$ cat src/rtl/prefix_flag_sequencer.sv
// rtl/prefix_flag_sequencer.sv - prefix-flag instruction sequencer (FETCH/EXEC)
// Decodes TO/WITH/FROM/ALTx prefixes, tracks flags and selects operand routing.
module prefix_flag_sequencer (
  input  logic       clk,
  input  logic       rst_n,
  input  logic [7:0] opcode,
  input  logic       op_valid,
  input  logic       exec_done,
  output logic       op_ready,
  output logic       to,
  output logic       from,
  output logic       resflags,
  output logic [1:0] ssel,
  output logic [1:0] dsel,
  output logic       alt1,
  output logic       alt2,
  output logic       bflag
);

  typedef enum logic {FETCH, EXEC} state_t;
  typedef enum logic [1:0] {CL_NORMAL, CL_MOVE, CL_MOVES} cls_t;

  state_t state, state_nx;
  cls_t   cls, cls_nx, op_cls;
  logic   alt1_nx, alt2_nx, bflag_nx;

  logic is_to, is_with, is_from, is_alt1, is_alt2, is_alt3;
  logic accept, is_prefix, take_np;

  always_comb begin
    is_to   = (opcode[7:4] == 4'h1);
    is_with = (opcode[7:4] == 4'h2);
    is_from = (opcode[7:4] == 4'hB);
    is_alt1 = (opcode == 8'h3D);
    is_alt2 = (opcode == 8'h3E);
    is_alt3 = (opcode == 8'h3F);
    // With bflag set, TO/FROM become MOVE/MOVES and are no longer prefixes
    is_prefix = (is_to && !bflag) || is_with || (is_from && !bflag) ||
                is_alt1 || is_alt2 || is_alt3;
    if (is_to && bflag)        op_cls = CL_MOVE;
    else if (is_from && bflag) op_cls = CL_MOVES;
    else                       op_cls = CL_NORMAL;
    accept  = rst_n && (state == FETCH) && op_valid;
    take_np = accept && !is_prefix;
  end

  always_comb begin
    state_nx = state;
    cls_nx   = cls;
    alt1_nx  = alt1;
    alt2_nx  = alt2;
    bflag_nx = bflag;
    op_ready = (state == FETCH);
    to       = accept && ((is_to && !bflag) || is_with);
    from     = accept && ((is_from && !bflag) || is_with);
    resflags = !rst_n || ((state == EXEC) && exec_done) || (take_np && exec_done);

    if (resflags) begin
      state_nx = FETCH;
      cls_nx   = CL_NORMAL;
      alt1_nx  = 1'b0;
      alt2_nx  = 1'b0;
      bflag_nx = 1'b0;
    end else if (take_np) begin
      state_nx = EXEC;
      cls_nx   = op_cls;
    end else if (accept) begin
      if (is_with)           bflag_nx = 1'b1;
      if (is_alt1 || is_alt3) alt1_nx = 1'b1;
      if (is_alt2 || is_alt3) alt2_nx = 1'b1;
    end

    // Routing follows the latched class in EXEC, the decoded class when a
    // non-prefix is being accepted, otherwise the default latched/latched.
    ssel = 2'b11;
    dsel = 2'b11;
    if (rst_n) begin
      if (state == EXEC) begin
        if (cls == CL_MOVES) ssel = 2'b01;
        if (cls == CL_MOVE)  dsel = 2'b01;
      end else if (take_np) begin
        if (op_cls == CL_MOVES) ssel = 2'b01;
        if (op_cls == CL_MOVE)  dsel = 2'b01;
      end
    end
  end

  always_ff @(posedge clk or negedge rst_n) begin
    if (!rst_n) begin
      state <= FETCH;
      cls   <= CL_NORMAL;
      alt1  <= 1'b0;
      alt2  <= 1'b0;
      bflag <= 1'b0;
    end else begin
      state <= state_nx;
      cls   <= cls_nx;
      alt1  <= alt1_nx;
      alt2  <= alt2_nx;
      bflag <= bflag_nx;
    end
  end

endmodule
$ cat config.mk
export PLATFORM = ihp-sg13g2
export DESIGN_NAME = prefix_flag_sequencer
export DESIGN_NICKNAME = d
export VERILOG_FILES = /design/src/rtl/prefix_flag_sequencer.sv
export SDC_FILE = /design/constraint.sdc
export NUM_CORES = 1
export LEC_CHECK = 0
export ABC_AREA = 0
export BUFFER_PORTS_ARGS = -buffer_cell sg13g2_buf_1
export CAP_MARGIN = 20
export CORE_AREA = 22 22 85 88
export CTS_BUF_LIST = sg13g2_buf_16
export DETAILED_ROUTE_END_ITERATION = 10
export DIE_AREA = 0 0 107 110
export GPL_TIMING_DRIVEN = 0
export PLACE_DENSITY = 0.43
export SKIP_CTS_REPAIR_TIMING = 1
export SLEW_MARGIN = 20
export SYNTH_ARGS = -nofsm -noshare
export SYNTH_HDL_FRONTEND = slang
export SYNTH_SLANG_ARGS = --single-unit
$ cat constraint.sdc
create_clock -name clk -period 1.3 [get_ports clk]
set_clock_uncertainty 0.2 [all_clocks]
set_input_delay 0.26 -clock clk [delete_from_list [all_inputs] [get_ports clk]]
set_output_delay 0.26 -clock clk [all_outputs]
set_load 0.03 [all_outputs]
==> results of run 1 <==
## synthesized netlist by cell type (2+ instances only)
cell type	count	area (µm²)
nand2_1	4	29.0
nand3_1	2	18.1
dfrbpq_1	6	294
a21oi_1	8	72.6
nor3_1	2	18.1
inv_1	5	27.2
buf_1	2	14.5
nand4_1	3	32.7
nor2b_1	2	18.1
nor4_1	2	21.8
nor2_1	10	72.6
o21ai_1	2	18.1
## critical path, stage by stage
cell,delay [ps]
buf_16,50
buf_16,60
nor2b_2,120
nand3_1,190
nor3_2,160
o21ai_1,100
buf_2,120
## registers in the layout, indices dropped and copies added, names as in the netlist
signal and flops:
state 1, alt2 1, cls 2, alt1 1
bflag 1
## power by group through the flow
stage               registers, mW  clock network [mW]  logic [mW]
detailed placement          0.255                   0      0.0544
global placement            0.255                   0      0.0532
CTS                         0.253               0.414      0.0549
floorplan                   0.255                   0      0.0291
finish                      0.254               0.409      0.0835
global route                0.254               0.420      0.0909
## per-stage QoR
stage	cells	setup slack, ps	setup TNS (ps)	hold WS [ps]	area (µm²)
after global routing	95	-261	-1050	107	1310
final	95	-218	-746	78.4	1310
after global placement	77	-446	-2790	75.7	913
after floorplan	57	-27.3	-27.3	83.4	767
after detailed placement	78	-520	-3540	80.0	920
after CTS	81	-539	-2980	85.0	1060
## how the worst min path moves through the flow
stage                start      to  depth (start not counted)
global placement      alt2    alt2                          2
detailed placement    alt2    alt2                          2
floorplan           cls[1]  cls[1]                          2
finish                alt2    alt2                          2
CTS                   alt2    alt2                          2
global route          alt2    alt2                          2
## cell families (layout without fill, tap and decap cells)
logic type / after synthesis / in the layout / synth area share (%)
xor gates and xnor gates: 1 / 1 / 1.99
and+or+nand+nor: 30 / 30 / 37.2
AOI/OAI and AO/OA: 11 / 11 / 13.9
DFF: 6 / 6 / 40.2
other: 1 / 2 / 0.993
buffers and inverters: 7 / 45 / 5.71
## layout by cell type (no fill, tap or decap), types with 2 or more instances in the layout
cell type and n:
buf_1 27, nor2_1 8, a21oi_1 7, dfrbpq_1 6, inv_1 5, buf_16 5
buf_2 5, nand2_1 3, nand4_1 3, buf_8 3, nor2_2 2, nor2b_2 2
nand3_1 2, nor4_2 2, o21ai_1 2, tiehi 2
## layout make-up
type,instances,area [µm²],area share (%)
inverters,5,27.2,2.07
plain buffers,2,14.5,1.11
multi-input cells,42,437,33.3
tie cells,2,14.5,1.11
clock buffers,3,136,10.4
repair buffers,35,388,29.6
flip-flops and latches,6,294,22.4
## routing by layer
layer   vias up  GRT usage, %  wire length, µm
Metal1      274             -                -
Metal2      223          7.60             1250
Metal3       12          3.50              952
Metal4        0             0               61
Metal5        -             0                0
==> results.yml, run 1 <==
status:
  violations: "setup timing"
  status: "finished with violations"
grt:
  grt_overflow: 0
  grt_pass1_vias: 486
  grt_pass1_wl_um: 3230
  grt_use_total_pct: 2.66
  grt_max_degree: 9
  antenna_found_initial: 0
power_and_ir_drop:
  leakagePower_nw: 176
  p_clk_share_pct: 54.8
  power.internal_mw: 0.628
  power_switching_mw: 0.117
  ir_worst_vdd_mv: 9.38
  power.density_nw_per_um2: 568
  comb_power_share_pct: 11.2
  fin_total_pwr_mw: 0.746
  p_seq_share_pct: 34.0
  sw_frac_of_total_pct: 15.7
clocking:
  cts_tree: "done"
  root_buffer: "buf_16"
  clk_latency_ps: 120
  cts_max_path_buffers: 2
  cts.clk_slew.worst_paths_ps: 20
  cts_buffers: 3
  h-tree-depth: 1
  clock-sinks: 6
sta:
  max_freq_ghz: 0.659
  fin_ws_ps: -218
  rsz0062_at_grt: "true"
  period_share_pct: 117
  hold_viol: 0
  drv_fanout: 0
  drv_slew: 0
  setup_viol: 5
  period_needed_ps: 1520
  tightest_slew_ps: 189
  slew_headroom_pct: 92.4
drt:
  viasPerCell: 5.36
  ant_nets: 0
  wirelength_um: 2260
  drc: 0
  vias: 509
  drtIter0Drc: 37
  wire_per_inst_um: 23.8
  drtPass1Iterations: 4
setup_path:
  critPathArrivalTime_ps: 1060
  cp-startpoint: "rst_n"
  critPathLaunchType: "input port"
  setup.worst_path.class: "input port to output pin"
  cp-end-kind: "output pin"
  r2r_start: "state"
  endpoint: "dsel[1]"
  r2r_end: "alt1"
  worstPathRequired_ps: 840
  r2r_slack_ps: 150
  critPathMaxFanout: 5
  worstRegToRegCells: 6
layout:
  utilization_pct: 32.5
  n_antenna_cell: 0
  fillers: 290
  final_nets: 109
  area_delta_synth_final_pct: 79.4
  layout-drive-gt1-share_pct: 23.2
floorplan:
  start_util_pct: 18.1
  fp.dieH_um: 110
  nWellTaps: 0
  coreArea_um2: 4040
  die_w_um: 107
  io_pins: 23
  die_area_um2: 11800
  fp-row-count: 17
synth:
  syn_inst: 56
  ys_seq_area_share_pct: 40.2
  post_synth_num_cell_types: 20
  synth-main-ff-cell: "dfrbpq_1"
  avgSynthCellArea_um2: 13.1
  yosysWarnings: 1
  ys_ff_latch: 6
  synth_area_um2: 731
placement:
  hpwl_um: 1770
  place.port_buffers: 20
  place_congestion: 0.484
job:
  maxCapViolCount: 0
min_path:
  hp-class: "flip-flop to flip-flop"
No activity file was read; power rests on OpenSTA's default activity.
==> run 2: changes to the inputs <==
--- a/config.mk
+++ b/config.mk
@@ -6,7 +6,7 @@
 export NUM_CORES = 1
 export LEC_CHECK = 0
 export ABC_AREA = 0
-export BUFFER_PORTS_ARGS = -buffer_cell sg13g2_buf_1
+export BUFFER_PORTS_ARGS = -buffer_cell sg13g2_buf_2
 export CAP_MARGIN = 20
 export CORE_AREA = 22 22 85 88
 export CTS_BUF_LIST = sg13g2_buf_16
==> run 2 against run 1 <==
Net effect:
- via count decreased by 3.3%
- hold slack improved by 1.2 ps
- clock power about the same
- die area unchanged
- total power increased by 1.4%
- flip-flop and latch count unchanged
- non-clock buffer count decreased by 1
- final cell count decreased by 1.1%
- critical path type unchanged
- the run still ends with setup timing unresolved
==> results.yml, run 2 (synthesized netlist as in run 1, its figures left out) <==
setup_path:
  worstPathRequired_ps: 840
  setup.worst_path.class: "input port to output pin"
  critPathMaxFanout: 5
  critPathArrivalTime_ps: 1000
  r2r_start: "bflag"
  cp-startpoint: "rst_n"
  cp-end-kind: "output pin"
  r2r_slack_ps: 130
  critPathLaunchType: "input port"
grt:
  grt_max_degree: 9
  grt_use_total_pct: 2.27
  grt_pass1_vias: 476
  grt_overflow: 0
  grt_pass1_wl_um: 2830
  antenna_found_initial: 0
layout:
  layout.cells.most_common: "buf_2"
  layout.cells.most_common_list: "buf_2 (14), buf_1 (13), a21oi_1 (8), nor2_1 (7), buf_16 (7)"
  finalNonFillerCells: 94
  area_delta_synth_final_pct: 93.1
  final_nets: 108
  max_flop_register: "cls"
  n_antenna_cell: 0
  fin_area_um2: 1410
  utilization_pct: 34.9
  layout-drive-gt1-share_pct: 35.1
  largest_reg_flops: 2
status:
  violations: "setup timing"
  status: "finished with violations"
power_and_ir_drop:
  fin_total_pwr_mw: 0.756
  power.density_nw_per_um2: 536
  leakagePower_nw: 177
  ir_worst_vdd_mv: 2.17
floorplan:
  fp.dieH_um: 110
  die_w_um: 107
  fp-row-count: 17
  die_area_um2: 11800
  nWellTaps: 0
  io_pins: 23
  coreArea_um2: 4040
  start_util_pct: 18.1
sta:
  slew_headroom_pct: 92.5
  max_freq_ghz: 0.686
  drv_fanout: 0
  fin_ws_ps: -158
  hold_viol: 0
  drv_slew: 0
  tightest_slew_ps: 187
  setup_viol: 5
  period_needed_ps: 1460
  hold_ws_ps: 79.6
  rsz0062_at_grt: "true"
  tns_ps: -515
  period_share_pct: 112
clocking:
  root_buffer: "buf_16"
  cts_buffers: 3
  clock-sinks: 6
  cts_tree: "done"
  cts.clk_slew.worst_paths_ps: 20
  clk_latency_ps: 120
  cts_max_path_buffers: 2
  h-tree-depth: 1
placement:
  place.port_buffers: 20
  placed_area_um2: 956
  place_congestion: 0.491
  hpwl_um: 1690
  dp.cells: 78
  place_ws_ps: -441
drt:
  wirelength_um: 2130
  drc: 0
  viasPerCell: 5.23
  ant_nets: 0
  drtIter0Drc: 26
  vias: 492
  wire_per_inst_um: 22.7
  drtPass1Iterations: 4
job:
  maxCapViolCount: 0
min_path:
  hp-class: "flip-flop to flip-flop"
  hold_start: "alt1"
## run 2: path summary, 6_finish.rpt
kind	to	cells past startpoint
worst max-delay path	dsel[1]	8
worst min-delay path	alt1	2
worst max register to register	alt1	6
worst min register to register	alt1	2
max in group asynchronous	alt1	3
min in group asynchronous	state	2
## run 2: area by class of cell
| cell class | count | area (µm²) |
|---|---|---|
| Fill cell | 265 | 2630 |
| Timing Repair Buffer | 34 | 497 |
| Multi-Input combinational cell | 42 | 428 |
| Sequential cell | 6 | 294 |
| Clock buffer | 3 | 136 |
| Inverter | 5 | 27.2 |
| Buffer | 2 | 14.5 |
| Tie cell | 2 | 14.5 |
## run 2: routing by layer
metal | share of wire (%) | GRT usage, % | wire [µm]
Metal2 | 56 | 6.17 | 1190
Metal3 | 42 | 3.25 | 893
Metal4 | 2.1 | 0 | 44
Metal5 | 0 | 0 | 0
## run 2: worst max-delay path: stages
cell and delay [ps]:
buf_16 50, buf_16 60, nor2b_2 120, nand3_1 110, buf_4 100, nor3_2 90, o21ai_1 90, buf_2 120
## run 2: power by group
group	total [mW]	switching (mW)	internal, mW
logic	0.0943	0.0418	0.0525
registers	0.253	0.000839	0.253
clock network	0.408	0.0736	0.335
==> run 3: changes to the inputs <==
--- a/config.mk
+++ b/config.mk
@@ -8,14 +8,16 @@
 export ABC_AREA = 0
 export BUFFER_PORTS_ARGS = -buffer_cell sg13g2_buf_2
 export CAP_MARGIN = 20
+export CELL_PAD_IN_SITES_DETAIL_PLACEMENT = 1
+export CELL_PAD_IN_SITES_GLOBAL_PLACEMENT = 1
 export CORE_AREA = 22 22 85 88
 export CTS_BUF_LIST = sg13g2_buf_16
 export DETAILED_ROUTE_END_ITERATION = 10
 export DIE_AREA = 0 0 107 110
 export GPL_TIMING_DRIVEN = 0
-export PLACE_DENSITY = 0.43
+export PLACE_DENSITY = 0.54
 export SKIP_CTS_REPAIR_TIMING = 1
-export SLEW_MARGIN = 20
+export SLEW_MARGIN = 10
 export SYNTH_ARGS = -nofsm -noshare
 export SYNTH_HDL_FRONTEND = slang
 export SYNTH_SLANG_ARGS = --single-unit
==> run 3 against run 2 <==
Net effect:
- the flow still finishes with violations (setup timing)
- clock power about the same
- via count grew 4.3%
- total power grew 0.21%
- largest cell class unchanged
- combinational power up 1%
- final area shrank 0.51%
- hold slack improved by 3.3 ps
- wire length is 12% higher
- global-route usage up 0.36 points
- worst setup slack better by 4.4 ps
- highest routed layer unchanged
- critical path type unchanged
- sequential power about the same
- critical endpoint unchanged
- die area unchanged
==> results.yml, run 3 (synthesized netlist as in run 1, its figures left out) <==
clocking:
  cts_buffers: 3
  cts.clk_slew.worst_paths_ps: 20
  h-tree-depth: 1
  cts_tree: "done"
  cts_max_path_buffers: 2
  root_buffer: "buf_16"
  clk_latency_ps: 120
  clock-sinks: 6
sta:
  drv_slew: 0
  max_freq_ghz: 0.688
  hold_viol: 0
  rsz0062_at_grt: "true"
  period_needed_ps: 1450
  drv_fanout: 0
  period_share_pct: 112
  fin_ws_ps: -154
  setup_viol: 5
  tightest_slew_ps: 200
  slew_headroom_pct: 92.0
  hold_ws_ps: 82.9
drt:
  drtPass1Iterations: 2
  wire_per_inst_um: 25.5
  drc: 0
  viasPerCell: 5.52
  wirelength_um: 2380
  ant_nets: 0
  drt-metal2-wl_um: 1460
  drtIter0Drc: 49
  dr_wl_metal4_um: 15
  dr_wl_metal3_um: 897
  vias: 513
job:
  maxCapViolCount: 0
floorplan:
  die_area_um2: 11800
  nWellTaps: 0
  io_pins: 23
  fp-row-count: 17
  start_util_pct: 18.1
  coreArea_um2: 4040
  die_w_um: 107
  fp.dieH_um: 110
status:
  violations: "setup timing"
  status: "finished with violations"
grt:
  grt_pass1_vias: 491
  antenna_found_initial: 0
  grt_overflow: 0
  grt_use_total_pct: 2.63
  grt_max_degree: 9
  grt_pass1_wl_um: 3190
layout:
  n_antenna_cell: 0
  layout.cells.most_common_list: "buf_2 (14), buf_1 (11), nor2_1 (9), a21oi_1 (8), buf_16 (7)"
  fin_area_um2: 1400
  largest_reg_flops: 2
  area_delta_synth_final_pct: 92.1
  utilization_pct: 34.8
  layout.cells.most_common: "buf_2"
  max_flop_register: "cls"
  final_nets: 107
  layout-drive-gt1-share_pct: 34.4
placement:
  place_ws_ps: -448
  hpwl_um: 1790
  place_congestion: 0.473
  place.port_buffers: 20
  placed_area_um2: 956
setup_path:
  critPathMaxFanout: 4
  cp-end-kind: "output pin"
  critPathLaunchType: "input port"
  critPathArrivalTime_ps: 990
  worstPathRequired_ps: 840
  setup.worst_path.class: "input port to output pin"
power_and_ir_drop:
  fin_total_pwr_mw: 0.758
  ir_worst_vdd_mv: 4.34
  leakagePower_nw: 169
  power.density_nw_per_um2: 539
min_path:
  hp-class: "flip-flop to flip-flop"
run 3: cell count changes in the layout (fill, tap and decap cells not counted), sizes merged:
cell	delta
buf	-1
run 3: cell type report:
class | count | area (µm²)
multi-input cells | 42 | 421
tie cells | 2 | 14.5
clock buffers | 3 | 136
repair buffers | 33 | 497
flip-flops and latches | 6 | 294
inverters | 5 | 27.2
plain buffers | 2 | 14.5
fillers | 297 | 2640
run 3: critical path, cell delays in order:
cell and delay, ps:
buf_16 50, buf_16 60, nor2b_2 130, nand3_1 100, buf_4 90, nor3_2 90
o21ai_1 90, buf_2 120
run 3: stage by stage:
step / TNS [ps] / instances
2_1_floorplan: -27.3 / 57
3_3_place_gp: -1820 / 77
3_5_place_dp: -2990 / 78
4_1_cts: -2320 / 81
5_1_grt: -950 / 93
6_report: -582 / 93
run 3: final timing paths:
| path | from | to | slack [ps] | cells after the start |
|---|---|---|---|---|
| max | rst_n | dsel[1] | -150 | 8 |
| min | alt1 | alt1 | 80 | 2 |
| max reg2reg | bflag | cls[0] | 140 | 6 |
| min reg2reg | alt1 | alt1 | 80 | 2 |
| max in group asynchronous | rst_n | alt1 | 500 | 4 |
| min in group asynchronous | rst_n | state | 230 | 2 |
run 3: metal layers:
layer	global-route usage, %	up-vias	part of all wire (%)
Metal5	0	-	0
Metal4	0	0	0.63
Metal3	3.54	6	38
Metal2	7.43	234	62
Metal1	-	273	-
run 3: power breakdown:
part	switching [mW]	internal (mW)	total, mW
clock	0.0744	0.335	0.409
sequential	0.000812	0.253	0.253
combinational	0.0425	0.0526	0.0952
total	0.118	0.640	0.758
